$ cat src/rtl/rv_pkg.sv
// ============================================================================
// Module   : rv_pkg
// Purpose  : Shared writeback types and widths for the register-file port.
// Revision : 1.0 - initial release
// ============================================================================
`default_nettype none

package rv_pkg;

  localparam int XLEN       = 32;
  localparam int REG_ADDR_W = 5;

  typedef struct packed {
    logic                  vld;
    logic [REG_ADDR_W-1:0] rd;
    logic [XLEN-1:0]       data;
  } wb_entry_t;

  typedef enum logic [1:0] {
    GNT_NONE = 2'd0,
    GNT_ALU  = 2'd1,
    GNT_LSU  = 2'd2
  } wb_grant_e;

endpackage

`default_nettype wire

$ cat src/rtl/wb_fifo.sv
// ============================================================================
// Module   : wb_fifo
// Purpose  : LSU result buffer with per-entry valid bits and squash-by-rd.
// Revision : 1.0 - initial release
// ============================================================================
`default_nettype none

module wb_fifo
  import rv_pkg::*;
#(
  parameter int DEPTH = 2
) (
  input  logic                  clk,
  input  logic                  rst_n,
  input  logic                  push,
  input  wb_entry_t             push_entry,
  input  logic                  pop,
  input  logic                  squash_en,
  input  logic [REG_ADDR_W-1:0] squash_rd,
  output wb_entry_t             head,
  output logic                  full,
  output logic                  empty,
  output logic                  any_vld
);

  localparam int PTR_W = (DEPTH > 1) ? $clog2(DEPTH) : 1;
  localparam int CNT_W = PTR_W + 1;

  logic [DEPTH-1:0]      vld_q;
  logic [REG_ADDR_W-1:0] rd_q   [DEPTH];
  logic [XLEN-1:0]       data_q [DEPTH];
  logic [PTR_W-1:0]      wr_ptr;
  logic [PTR_W-1:0]      rd_ptr;
  logic [CNT_W-1:0]      count;

  assign full    = (count == CNT_W'(DEPTH));
  assign empty   = (count == '0);
  assign any_vld = |vld_q;

  always_comb begin
    head      = '0;
    head.vld  = vld_q[rd_ptr] && !empty;
    head.rd   = rd_q[rd_ptr];
    head.data = data_q[rd_ptr];
  end

  always_ff @(posedge clk or negedge rst_n) begin
    if (!rst_n) begin
      wr_ptr <= '0;
      rd_ptr <= '0;
      count  <= '0;
    end else begin
      if (push) wr_ptr <= wr_ptr + PTR_W'(1);
      if (pop)  rd_ptr <= rd_ptr + PTR_W'(1);
      count <= count + CNT_W'(push) - CNT_W'(pop);
    end
  end

  // Push targets a free slot and pop the occupied head, so they never collide.
  always_ff @(posedge clk or negedge rst_n) begin
    if (!rst_n) begin
      vld_q <= '0;
    end else begin
      for (int i = 0; i < DEPTH; i++) begin
        if (push && (wr_ptr == PTR_W'(i))) begin
          vld_q[i] <= push_entry.vld;
        end else if (pop && (rd_ptr == PTR_W'(i))) begin
          vld_q[i] <= 1'b0;
        end else if (squash_en && (rd_q[i] == squash_rd)) begin
          vld_q[i] <= 1'b0;
        end
      end
    end
  end

  always_ff @(posedge clk) begin
    for (int i = 0; i < DEPTH; i++) begin
      if (push && (wr_ptr == PTR_W'(i))) begin
        rd_q[i]   <= push_entry.rd;
        data_q[i] <= push_entry.data;
      end
    end
  end

endmodule

`default_nettype wire

$ cat src/rtl/wb_arbiter.sv
// ============================================================================
// Module   : wb_arbiter
// Purpose  : Shares the register-file write port between ALU and buffered LSU.
//            WB_STARVE_GUARD_EN enables the LSU starvation guard.
// Revision : 1.0 - initial release
// ============================================================================
`default_nettype none

module wb_arbiter
  import rv_pkg::*;
#(
  parameter int LSU_FIFO_DEPTH = 2,
  parameter int STARVE_LIMIT   = 4
) (
  input  logic                  clk,
  input  logic                  rst_n,
  input  logic                  alu_valid,
  input  logic [REG_ADDR_W-1:0] alu_rd,
  input  logic [XLEN-1:0]       alu_data,
  output logic                  alu_stall,
  input  logic                  lsu_valid,
  input  logic [REG_ADDR_W-1:0] lsu_rd,
  input  logic [XLEN-1:0]       lsu_data,
  output logic                  lsu_ready,
  output logic                  rf_we,
  output logic [REG_ADDR_W-1:0] rf_rd,
  output logic [XLEN-1:0]       rf_wdata,
  output logic                  lsu_busy
);

  wb_entry_t head;
  wb_entry_t push_entry;
  wb_grant_e grant;
  logic      full;
  logic      empty;
  logic      any_vld;
  logic      push;
  logic      pop;
  logic      squash_en;
  logic      force_lsu;
  logic      alu_wr_req;

  assign alu_wr_req = alu_valid && (alu_rd != '0);
  assign lsu_ready  = rst_n && !full;
  assign lsu_busy   = rst_n && any_vld;

`ifdef WB_STARVE_GUARD_EN
  logic [3:0] starve_cnt;

  assign force_lsu = (starve_cnt == 4'(STARVE_LIMIT));

  always_ff @(posedge clk or negedge rst_n) begin
    if (!rst_n) begin
      starve_cnt <= '0;
    end else if ((grant == GNT_LSU) || !any_vld) begin
      starve_cnt <= '0;
    end else if (head.vld && !force_lsu) begin
      starve_cnt <= starve_cnt + 4'd1;
    end
  end
`else
  assign force_lsu = 1'b0;
`endif

  // Gating on rst_n keeps the port silent while reset is held.
  always_comb begin
    grant     = GNT_NONE;
    alu_stall = 1'b0;
    if (rst_n) begin
      if (force_lsu && head.vld) begin
        grant     = GNT_LSU;
        alu_stall = 1'b1;
      end else if (head.vld && !alu_wr_req) begin
        grant = GNT_LSU;
      end else if (alu_wr_req) begin
        grant = GNT_ALU;
      end
    end
  end

  // Squashed heads drain silently alongside whatever else is granted.
  assign pop       = (grant == GNT_LSU) || (!empty && !head.vld);
  assign squash_en = (grant == GNT_ALU);

  // rd==0 results and results overwritten by this cycle's ALU write are dropped.
  assign push = lsu_valid && lsu_ready && (lsu_rd != '0) &&
                !(squash_en && (lsu_rd == alu_rd));

  always_comb begin
    push_entry      = '0;
    push_entry.vld  = 1'b1;
    push_entry.rd   = lsu_rd;
    push_entry.data = lsu_data;
  end

  always_comb begin
    rf_we    = 1'b0;
    rf_rd    = alu_rd;
    rf_wdata = alu_data;
    if (grant == GNT_LSU) begin
      rf_we    = 1'b1;
      rf_rd    = head.rd;
      rf_wdata = head.data;
    end else if (grant == GNT_ALU) begin
      rf_we = 1'b1;
    end
  end

  wb_fifo #(
    .DEPTH (LSU_FIFO_DEPTH)
  ) u_fifo (
    .clk        (clk),
    .rst_n      (rst_n),
    .push       (push),
    .push_entry (push_entry),
    .pop        (pop),
    .squash_en  (squash_en),
    .squash_rd  (alu_rd),
    .head       (head),
    .full       (full),
    .empty      (empty),
    .any_vld    (any_vld)
  );

endmodule

`default_nettype wire

$ cat config.mk
export PLATFORM = ihp-sg13g2
export DESIGN_NAME = wb_arbiter
export DESIGN_NICKNAME = d
export VERILOG_FILES = /design/src/rtl/rv_pkg.sv /design/src/rtl/wb_fifo.sv /design/src/rtl/wb_arbiter.sv
export SDC_FILE = /design/constraint.sdc
export NUM_CORES = 1
export LEC_CHECK = 0
export BUFFER_PORTS_ARGS = -buffer_cell sg13g2_buf_2
export CORE_MARGIN = 20
export CORE_UTILIZATION = 56
export DETAILED_ROUTE_END_ITERATION = 12
export PLACE_DENSITY = 0.94
export SYNTH_ARGS = -nofsm -noshare
export SYNTH_HDL_FRONTEND = slang
export SYNTH_SLANG_ARGS = --single-unit
$ cat constraint.sdc
create_clock -name clk -period 2 [get_ports clk]
set_clock_uncertainty 0.15 [all_clocks]
set_input_delay 0.1 -clock clk [delete_from_list [all_inputs] [get_ports clk]]
set_output_delay 0.1 -clock clk [all_outputs]
set_load 0.01 [all_outputs]
* Word-level counts from Yosys, hierarchy flattened
Memories as Yosys holds them, arrays and structs flattened.
Index checks and enable logic that the tools add are counted.
** Word-level totals
- Word-level logic and storage cells :: 75
- Input bits :: 78
- Memory bits (writable) :: 74
- Output and inout port bits :: 41
- Memories kept :: 2
- Bits in registers :: 6
** Memories
- u_fifo.data_q :: words 2, bits a word 32, rd ports 1, clocked after Yosys merged registers in 0, write ports 1, RTL line wb_fifo.sv:31 : logic [XLEN-1:0] data_q [DEPTH];
- u_fifo.rd_q :: words 2, bits a word 5, rd ports 3, clocked after Yosys merged registers in 0, write ports 1, RTL line wb_fifo.sv:30 : logic [REG_ADDR_W-1:0] rd_q [DEPTH];
** Operators by class
- Equality and inequality tests :: 6
- Mux-type cells :: 25
- $add $sub $neg :: 4
- Bitwise logic cells :: 2
- Reduce and logical (&&, ||, !) cells :: 30
- $lt $le $gt $ge :: 1
** Operator list (count)
- $mux 32 :: 2
- $reduce_or 32->1 :: 1
- $mux 1 :: 19
- $logic_and 1x1->1 :: 16
- $eq 5x5->1 :: 3
- $mux 5 :: 2
- $reduce_bool 5->1 :: 2
- $reduce_bool 3->1 :: 2
- $logic_not 1->1 :: 5
- $reduce_or 5->1 :: 1
- $eq 2x2->1 const B :: 2
- $mux 2 :: 2
- $add 1x1->1 const B :: 2
- $add 2x1->2 :: 1
- $eq 2x1->1 const B :: 1
- $logic_not 2->1 :: 1
- $lt 1x2->1 const B :: 1
- $not 1->1 :: 2
- $reduce_or 2->1 :: 1
- $sub 2x1->2 :: 1
- $logic_or 1x1->1 :: 1

* Depth between registers and ports, before layout
Gate-level depths: netlist of the first run.
- Depth after elaboration :: 15
- Depth in mapped cells :: 9
- Depth with buffers taken out :: 5

* Hierarchy
From an unflattened synthesis of the first run, not the netlist that was laid out.
** Second synthesis, totals
- Cell total of the unflattened synthesis :: 323
- Area, all modules :: 7716.6 sq um
** By module, submodules not included
- wb_fifo :: instances 1, area an instance 6667.8 sq um, seq. area each 3919.1 sq um, cells an instance 246
- wb_arbiter :: instances 1, area an instance 1048.7 sq um, seq. area each 0.0 sq um, cells an instance 77

* Least setup slack after synthesis of the first run
OpenSTA, ideal clock, no wires.
- Path type :: input-to-reg
- From :: input alu_rd[3]
- To :: memory u_fifo.rd_q[1][1]
- Arrival time :: 1.054 ns
- Buffers on the path :: 4
- Cell stages on the path :: 9
- Data required time :: 1.732 ns
- Slack :: 0.678 ns
- Library setup time :: 0.118 ns
- Cell sequence :: buf_4 nor3_2 a221oi_1 a221oi_1 buf_4 nand2_2 buf_8 buf_16 mux2_1
** Between the ends
- Cells in the longest elaborated chain, start to end :: 15
- Elaborated cells between the ends (all ways) :: 21
- Classes of those cells :: 2 x eq/ne; 9 x mux; 10 x reduce/logical
** Ends and longest elaborated chain
- start, declared :: RTL line wb_arbiter.sv:18 : input logic [REG_ADDR_W-1:0] alu_rd,
- $reduce_bool 5->1 :: RTL line wb_arbiter.sv:43 : assign alu_wr_req = alu_valid && (alu_rd != '0);
- $logic_and 1x1->1 :: RTL line wb_arbiter.sv:43
- $logic_not 1->1 :: RTL line wb_arbiter.sv:73 : end else if (head.vld && !alu_wr_req) begin
- $logic_and 1x1->1 :: RTL line wb_arbiter.sv:73
- $mux 2 :: RTL line wb_arbiter.sv:73
- $mux 2 :: RTL line wb_arbiter.sv:69 : if (rst_n) begin
- $eq 2x1->1 :: RTL line wb_arbiter.sv:83 : assign squash_en = (grant == GNT_ALU);
- $logic_and 1x1->1 (*) :: RTL line wb_arbiter.sv:87 : !(squash_en && (lsu_rd == alu_rd));
- $logic_not 1->1 (*) :: RTL line wb_arbiter.sv:87
- $logic_and 1x1->1 (*) :: RTL line wb_arbiter.sv:86 : assign push = lsu_valid && lsu_ready && (lsu_rd != '0) &&
- $logic_and 1x1->1 :: RTL line wb_fifo.sv:78 : if (push && (wr_ptr == PTR_W'(i))) begin
- $mux 1 :: RTL line wb_fifo.sv:78
- $mux 1 (not written as such) :: RTL line wb_fifo.sv:79 : rd_q[i] <= push_entry.rd;
- $reduce_or 5->1 (no line)
- $mux 1 (no line)
- end, declared :: RTL line wb_fifo.sv:30
Mark *: on every way between the ends. The rest lies on a longest branch, timed or not.

* Worst setup path in the final report of the first run
- From :: register u_fifo.rd_ptr
- To :: output rf_wdata[12]
** Between the ends
- Cells in the longest elaborated chain, start to end :: 8
- Elaborated cells between the ends (all ways) :: 9
- Classes of those cells :: 1 x eq/ne; 5 x mux; 2 x reduce/logical; 1 x memory
** Ends and longest elaborated chain
- start, declared :: RTL line wb_fifo.sv:33 : logic [PTR_W-1:0] rd_ptr;
- start signal, assigned :: RTL line wb_fifo.sv:54 : if (pop) rd_ptr <= rd_ptr + PTR_W'(1);
- $mux 1 (not written as such) (2 in series) :: RTL line wb_fifo.sv:42 : head.vld = vld_q[rd_ptr] && !empty;
- $logic_and 1x1->1 :: RTL line wb_fifo.sv:42
- $logic_and 1x1->1 :: RTL line wb_arbiter.sv:73
- $mux 2 :: RTL line wb_arbiter.sv:73
- $mux 2 :: RTL line wb_arbiter.sv:69
- $eq 2x2->1 :: RTL line wb_arbiter.sv:100 : if (grant == GNT_LSU) begin
- $mux 32 (*) :: RTL line wb_arbiter.sv:100
- end, declared :: RTL line wb_arbiter.sv:27 : output logic [XLEN-1:0] rf_wdata,
Mark *: on every way between the ends. The rest lies on a longest branch, timed or not. The select of a mux whose other input is x is not followed.

==> run_results.csv, run 1 <==
group,metric,value,unit
sta,fin_setup_tns,0,ns
pwr,pwr_density_cell,629,nW/um^2
sta,min_period,1.81,ns
pwr,p_leak,281,nW
synth,syn_inst,400,
global_routing,grtUsagemetal3,13.5,%
critical_path,regToRegSetupSlack,0.46,ns
route,first_iter_violations,168,
placement,gp_congestion,0.538,
synth,synth_cell_types,29,
clocking,cts.clk_slew.worst_paths,0.03,ns
floorplan,die_area,24800,sq um
clocking,h-tree-depth,4,
sta,slew_headroom,88.0,%
floorplan,rows,30,
status,failed_checks,"fanout limit",
synth,seq_area_frac_synth,50.7,%
critical_path,start_kind,"register",
floorplan,fp.dieW,158,um
cells_and_area,drive_gt1_share,22.4,%
route,routed-wl-metal4,561,um
sta,setup_viol,0,
cells_and_area,layout.cells.most_common,"buf_2",
global_routing,grt_use_total,9.05,%
synth,synthMuxAreaShare,17.8,%
clocking,clock_latency,0.33,ns
synth,synthFlopType,"dfrbpq_1",
critical_path,crit_required,1.75,ns
sta,drv_fanout,1,
status,status,"finished, violations left",
floorplan,die_h,158,um
route,antenna_left,0,
clocking,cts_sinks,80,
sta,final.period_utilization,90.7,%
placement,portBuffers,117,
global_routing,grt_pass1_vias,3711,
route,wl,16.5,mm
synth,synth_xor_area_share,3.19,%
pwr,vdd_drop_max,8240,uV
sta,fmax,551,MHz
clocking,clockBufferDepth,2,
synth,synth_area_leaders,"dfrbpq_1 (51%), mux2_1 (18%), o21ai_1 (5.0%)",
clocking,cts_root_buf,"buf_4",
cells_and_area,post-route-util,77.0,%
sta,drv_slew,0,
global_routing,antenna_found_initial,0,
synth,synth_seq_cells,80,
global_routing,grt_overflow,0,
route,wl_metal3,6.88,mm
global_routing,grt_util_metal4,0.317,%
synth,avgSynthCellArea,19.3,sq um
critical_path,path_class,"reg2out",
synth,synth_comb_area_leader,"multiplexers",
route,route.detailed.drc,0,
global_routing,grt_max_degree,17,
cells_and_area,num_antenna_cells,0,
cells_and_area,fillerInstances,524,
placement,place_hpwl,12.7,mm
global_routing,grtUsagemetal2,23.6,%
sta,hold_viol,0,
run,cap_violations,0,
sta,rsz0062_at_grt,"false",
clocking,cts_tree,"built",
synth,synth_area,7740,sq um
synth,synth-simple-area-share,11.2,%
route,num_vias,3545,
floorplan,tapCellCount,0,
hold_path,worstHoldPathType,"in2reg",
critical_path,worst_ep_arrival_time,1.56,ns
synth,yosys_warnings,1,
floorplan,core_area,13300,sq um
synth,synth_top_area_share,50.7,%
cells_and_area,final_nets,736,
route,dr.pass1.iters,4,
cells_and_area,final_cell_mix,"buf_2 (120), dfrbpq_1 (80), mux2_1 (76)",
clocking,cts_made_buffers,17,
cells_and_area,area_growth_syn_to_layout,32.1,%
sta,worstMarginPinSlew,0.302,ns
synth,yosysTopAreaCell,"dfrbpq_1",
critical_path,critPathCaptureType,"output port",
route,routedWlPerCell,25.1,um
global_routing,grt.busiest_layer,"Metal2",
global_routing,grt_pass1_wl,25.0,mm
route,routed_via_density,5.40,
floorplan,ios,119,
critical_path,cp_max_fo,8,
route,metal2_length,9.04,mm
synth,synth-compound-area-share,10.2,%
floorplan,start_util,58.3,%
worst max-delay path: stages (launching register included):
cell	delay, ns
dfrbpq_1	0.26
buf_1	0.19
buf_1	0.20
buf_1	0.20
and2_1	0.13
a21oi_1	0.04
o21ai_1	0.10
buf_2	0.11
worst paths after layout:
kind                       cells past startpoint       startpoint                   end
max reg2reg                                    7  u_fifo.count[0]  u_fifo.data_q[1][25]
min reg2reg                                    1    u_fifo.wr_ptr         u_fifo.wr_ptr
max in group asynchronous                      2            rst_n       u_fifo.vld_q[1]
min in group asynchronous                      2            rst_n         u_fifo.wr_ptr
max                                            7    u_fifo.rd_ptr          rf_wdata[12]
min                                            4        alu_rd[1]       u_fifo.vld_q[1]
flip-flops by register name, summed over array words and instances (netlist names):
register / count
u_fifo.count: 2
u_fifo.rd_q: 10
u_fifo.rd_ptr: 1
u_fifo.data_q: 64
u_fifo.vld_q: 2
u_fifo.wr_ptr: 1
power by group:
| part | switching, mW | internal, mW |
|---|---|---|
| registers | 0.327 | 3.26 |
| clock network | 0.389 | 0.602 |
| logic | 0.836 | 1.01 |
synthesized netlist by cell type, drive strengths merged, types with 2 or more instances:
library cell / count
mux2: 76
dfrbpq: 80
inv: 5
a221oi: 2
nand2: 43
o21ai: 43
nor4: 4
nand3: 4
and2: 38
a21oi: 39
nor3: 2
xor2: 9
xnor2: 8
nand2b: 5
nor2: 2
buf: 34
kinds of logic (layout without fill, tap and decap cells):
logic type             after synthesis  in the layout
AND/OR/NAND/NOR                    101            101
AO/OA/AOI/OAI                       85             85
flip-flops                          80             80
multiplexers                        76             76
buffers and inverters               39            222
XOR/XNOR                            17             17
other                                2             75
routing by layer:
layer,share of wire [%],vias to the layer above
Metal5,0.024,-
Metal2,55,1559
Metal4,3.4,4
Metal1,-,1873
Metal3,42,109
cell type report:
cell class	instances	area [sq um]	share of cell area, %
inverter	5	27.2	0.266
timing repair buffer	200	2060	20.1
clock buffer	17	392	3.83
sequential	80	3920	38.3
tie	75	544	5.32
multi-input combinational	279	3280	32.1
through the flow:
stage / area [sq um] / setup WS (ns) / total power [mW] / std cells / hold WS (ns)
after floorplan: 8270 / 0.678 / 4.84 / 473 / 0.0470
after detailed placement: 9220 / 0.387 / 5.39 / 602 / 0.150
after global routing: 10200 / 0.0393 / 6.74 / 656 / 0.0142
final: 10200 / 0.185 / 6.43 / 656 / 0.0190
after global placement: 9220 / 0.467 / 5.26 / 602 / 0.139
after CTS: 10200 / 0.0851 / 6.44 / 656 / 0.00182
what timing repair did:
| item | in CTS | in global routing |
|---|---|---|
| resized for setup | 0 | 1 |
| endpoints found under the setup margin | 0 | 4 |
| endpoints found under the hold margin | 74 | 0 |
| setup buffers | 0 | 0 |
| hold buffers | 37 | 0 |
Note: power is estimated with default switching activity, not from simulation.
==> inputs of run 2 (changes only) <==
--- a/config.mk
+++ b/config.mk
@@ -12,4 +12,5 @@
 export PLACE_DENSITY = 0.94
 export SYNTH_ARGS = -nofsm -noshare
 export SYNTH_HDL_FRONTEND = slang
+export SYNTH_HIERARCHICAL = 1
 export SYNTH_SLANG_ARGS = --single-unit
==> run 2 against run 1 <==
The flow still finishes with violations (fanout limit). Synthesized cell count is 19% lower. Sequential power hardly changed. Count of clock-buffer cells in the layout stayed put. Wire length is 7.5% lower. Sequential share of layout area is 0.44 points lower. Combinational power hardly changed. Global-route usage is 0.58 points lower. Die area is 0.20% lower. Via count is 13% lower. Final cell count is 11% lower. Total power is 0.10% lower. Non-clock buffer count is 9 lower.
==> run_results.csv, run 2 <==
group,metric,value,unit
status,status,"finished, violations left",
status,failed_checks,"fanout limit",
route,route.detailed.drc,0,
cells_and_area,fillerInstances,493,
critical_path,crit_chain,"buf_1 -> buf_1 -> buf_2 -> mux2_1 -> mux2_1 -> buf_2",
placement,portBuffers,117,
critical_path,reg2reg_depth,8,
critical_path,path_class,"reg2out",
synth,synth.most_common_cell,"mux2_1",
critical_path,r2r-end,"u_fifo/data_q[1][26]",
cells_and_area,post-route-util,77.9,%
cells_and_area,multiInputGateArea,3380,sq um
cells_and_area,instances_no_fill,585,
floorplan,fp.dieW,157,um
floorplan,ios,119,
route,antenna_left,0,
cells_and_area,num_antenna_cells,0,
route,wl,15.2,mm
cells_and_area,largest-register,"u_fifo/data_q",
synth,avgSynthCellArea,23.9,sq um
clocking,cts_sinks,80,
synth,syn_inst,323,
cells_and_area,final_cell_mix,"mux2_1 (135), buf_2 (123), dfrbpq_1 (80)",
floorplan,core_area,13300,sq um
global_routing,grt_overflow,0,
sta,hold_viol,0,
synth,synthTopCellsByCount,"mux2_1 (135), dfrbpq_1 (80), xor2_1 (13)",
global_routing,grt_max_degree,17,
global_routing,grt_use_total,8.46,%
synth,synth_top_area_share,50.8,%
synth,yosysTopAreaCell,"dfrbpq_1",
pwr,pwr_density_cell,621,nW/um^2
clocking,h-tree-depth,4,
global_routing,grt_pass1_vias,3388,
route,routedWlPerCell,26.1,um
critical_path,crit_family,"buffers and inverters",
sta,drv_slew,0,
sta,min_period,1.84,ns
critical_path,start_kind,"register",
pwr,total_power,6.42,mW
clocking,clockBufferDepth,2,
floorplan,die_h,157,um
sta,fmax,543,MHz
critical_path,r2r-start,"u_fifo/count[0]",
hold_path,hold_path_depth,4,
cells_and_area,seq_area,3920,sq um
critical_path,cp_max_fo,8,
critical_path,critPathSlowestCell,"buf_1",
critical_path,crit_buf_inv,4,
sta,drv_fanout,1,
critical_path,crit_start,"u_fifo/rd_ptr",
route,first_iter_violations,116,
clocking,cts_root_buf,"buf_4",
placement,dp.cells,523,
synth,yosys_warnings,4,
floorplan,die_area,24800,sq um
hold_path,worstHoldPathType,"in2reg",
run,cap_violations,0,
cells_and_area,area_growth_syn_to_layout,34.0,%
critical_path,worst_ep_arrival_time,1.59,ns
synth,seq_area_frac_synth,50.8,%
synth,synthFlopType,"dfrbpq_1",
synth,synth_area_leaders,"dfrbpq_1 (51%), mux2_1 (32%), buf_8 (2.8%)",
critical_path,slowest_delay,0.24,ns
clocking,clock_latency,0.33,ns
placement,place_hpwl,11.7,mm
pwr,vdd_drop_max,8870,uV
sta,rsz0062_at_grt,"false",
clocking,cts_tree,"built",
route,num_vias,3090,
synth,synth_cell_types,32,
clocking,cts.clk_slew.worst_paths,0.03,ns
critical_path,crit_cells,6,
placement,gp_congestion,0.527,
cells_and_area,final_nets,665,
floorplan,tapCellCount,0,
pwr,p_leak,278,nW
cells_and_area,drive_gt1_share,27.0,%
critical_path,regToRegSetupSlack,0.35,ns
critical_path,critPathCaptureType,"output port",
synth,synth_area,7720,sq um
synth,synth_seq_cells,80,
sta,holdWs,0.0264,ns
sta,fin_setup_tns,0,ns
floorplan,rows,30,
global_routing,grt_pass1_wl,23.1,mm
sta,worstMarginPinSlew,0.332,ns
sta,setup_viol,0,
route,routed_via_density,5.28,
critical_path,crit_end,"rf_wdata[19]",
sta,final.period_utilization,92.1,%
route,dr.pass1.iters,4,
cells_and_area,reg.largest.list,"u_fifo/data_q x64, u_fifo/rd_q x10",
global_routing,antenna_found_initial,0,
sta,slew_headroom,86.8,%
clocking,cts_made_buffers,17,
cells_and_area,largest_reg_flops,64,
cells_and_area,layout.cells.most_common,"mux2_1",
critical_path,crit_required,1.75,ns
floorplan,start_util,58.1,%
[run 2: cell types whose count changed after synthesis, sizes merged, moves of 5 or more]
cell	delta
o21ai	-31
inv	+5
mux2	+67
buf	-14
and2	-36
nand2	-39
a21oi	-35
[run 2: cell type report]
class,instances,area share (%)
clock buffer,17,3.79
inverter,10,0.526
multi-input combinational,210,32.6
sequential,80,37.9
tie,77,5.40
timing repair buffer,191,19.7
[run 2: logic make-up after synthesis]
kind of cell,count (synthesis),synth area share (%)
DFF,80,50.8
and+or+nand+nor,28,3.62
buffers and inverters,30,5.31
AOI/OAI and AO/OA,19,2.42
other,3,0.282
muxes,143,33.8
xor gates and xnor gates,20,3.76
[run 2: worst min path at each step]
stage               startpoint              end
2_1_floorplan            rst_n  u_fifo/count[0]
3_3_place_gp   u_fifo/count[1]  u_fifo/count[1]
3_5_place_dp   u_fifo/count[1]  u_fifo/count[1]
4_1_cts              alu_rd[0]  u_fifo/vld_q[0]
5_1_grt              alu_rd[0]  u_fifo/vld_q[0]
6_report             alu_rd[0]  u_fifo/vld_q[0]
[run 2: worst register-to-register path: stages, from the launching register on]
cell and delay, ns:
dfrbpq_1 0.23, nor2b_1 0.06, nor2b_1 0.08, nand3_1 0.10, a21oi_1 0.11, buf_1 0.18
nand2_2 0.21, buf_1 0.23, mux2_1 0.18
[run 2: through the flow]
stage	cell area [sq um]	worst slack [ns]
6_report	10300	0.159
5_1_grt	10300	0.0228
4_1_cts	10300	0.0111
3_5_place_dp	9210	0.240
3_3_place_gp	9210	0.287
2_1_floorplan	8250	0.264
[run 2: power breakdown]
| part | internal [mW] | switching [mW] |
|---|---|---|
| Combinational | 1.19 | 0.659 |
| Clock | 0.602 | 0.385 |
| Sequential | 3.26 | 0.319 |
[run 2: repair_timing]
item	4_1_cts	5_1_grt
resized for setup	3	4
hold buffers	44	0
setup buffers	0	1
pin swaps	0	1
endpoints found under the setup margin	30	34
endpoints found under the hold margin	77	0
[run 2: per-layer routing]
layer / track usage (%) / routed length, um
Metal5: 0 / 0
Metal4: 0 / 318
Metal3: 12.3 / 6040
Metal2: 22.8 / 8880
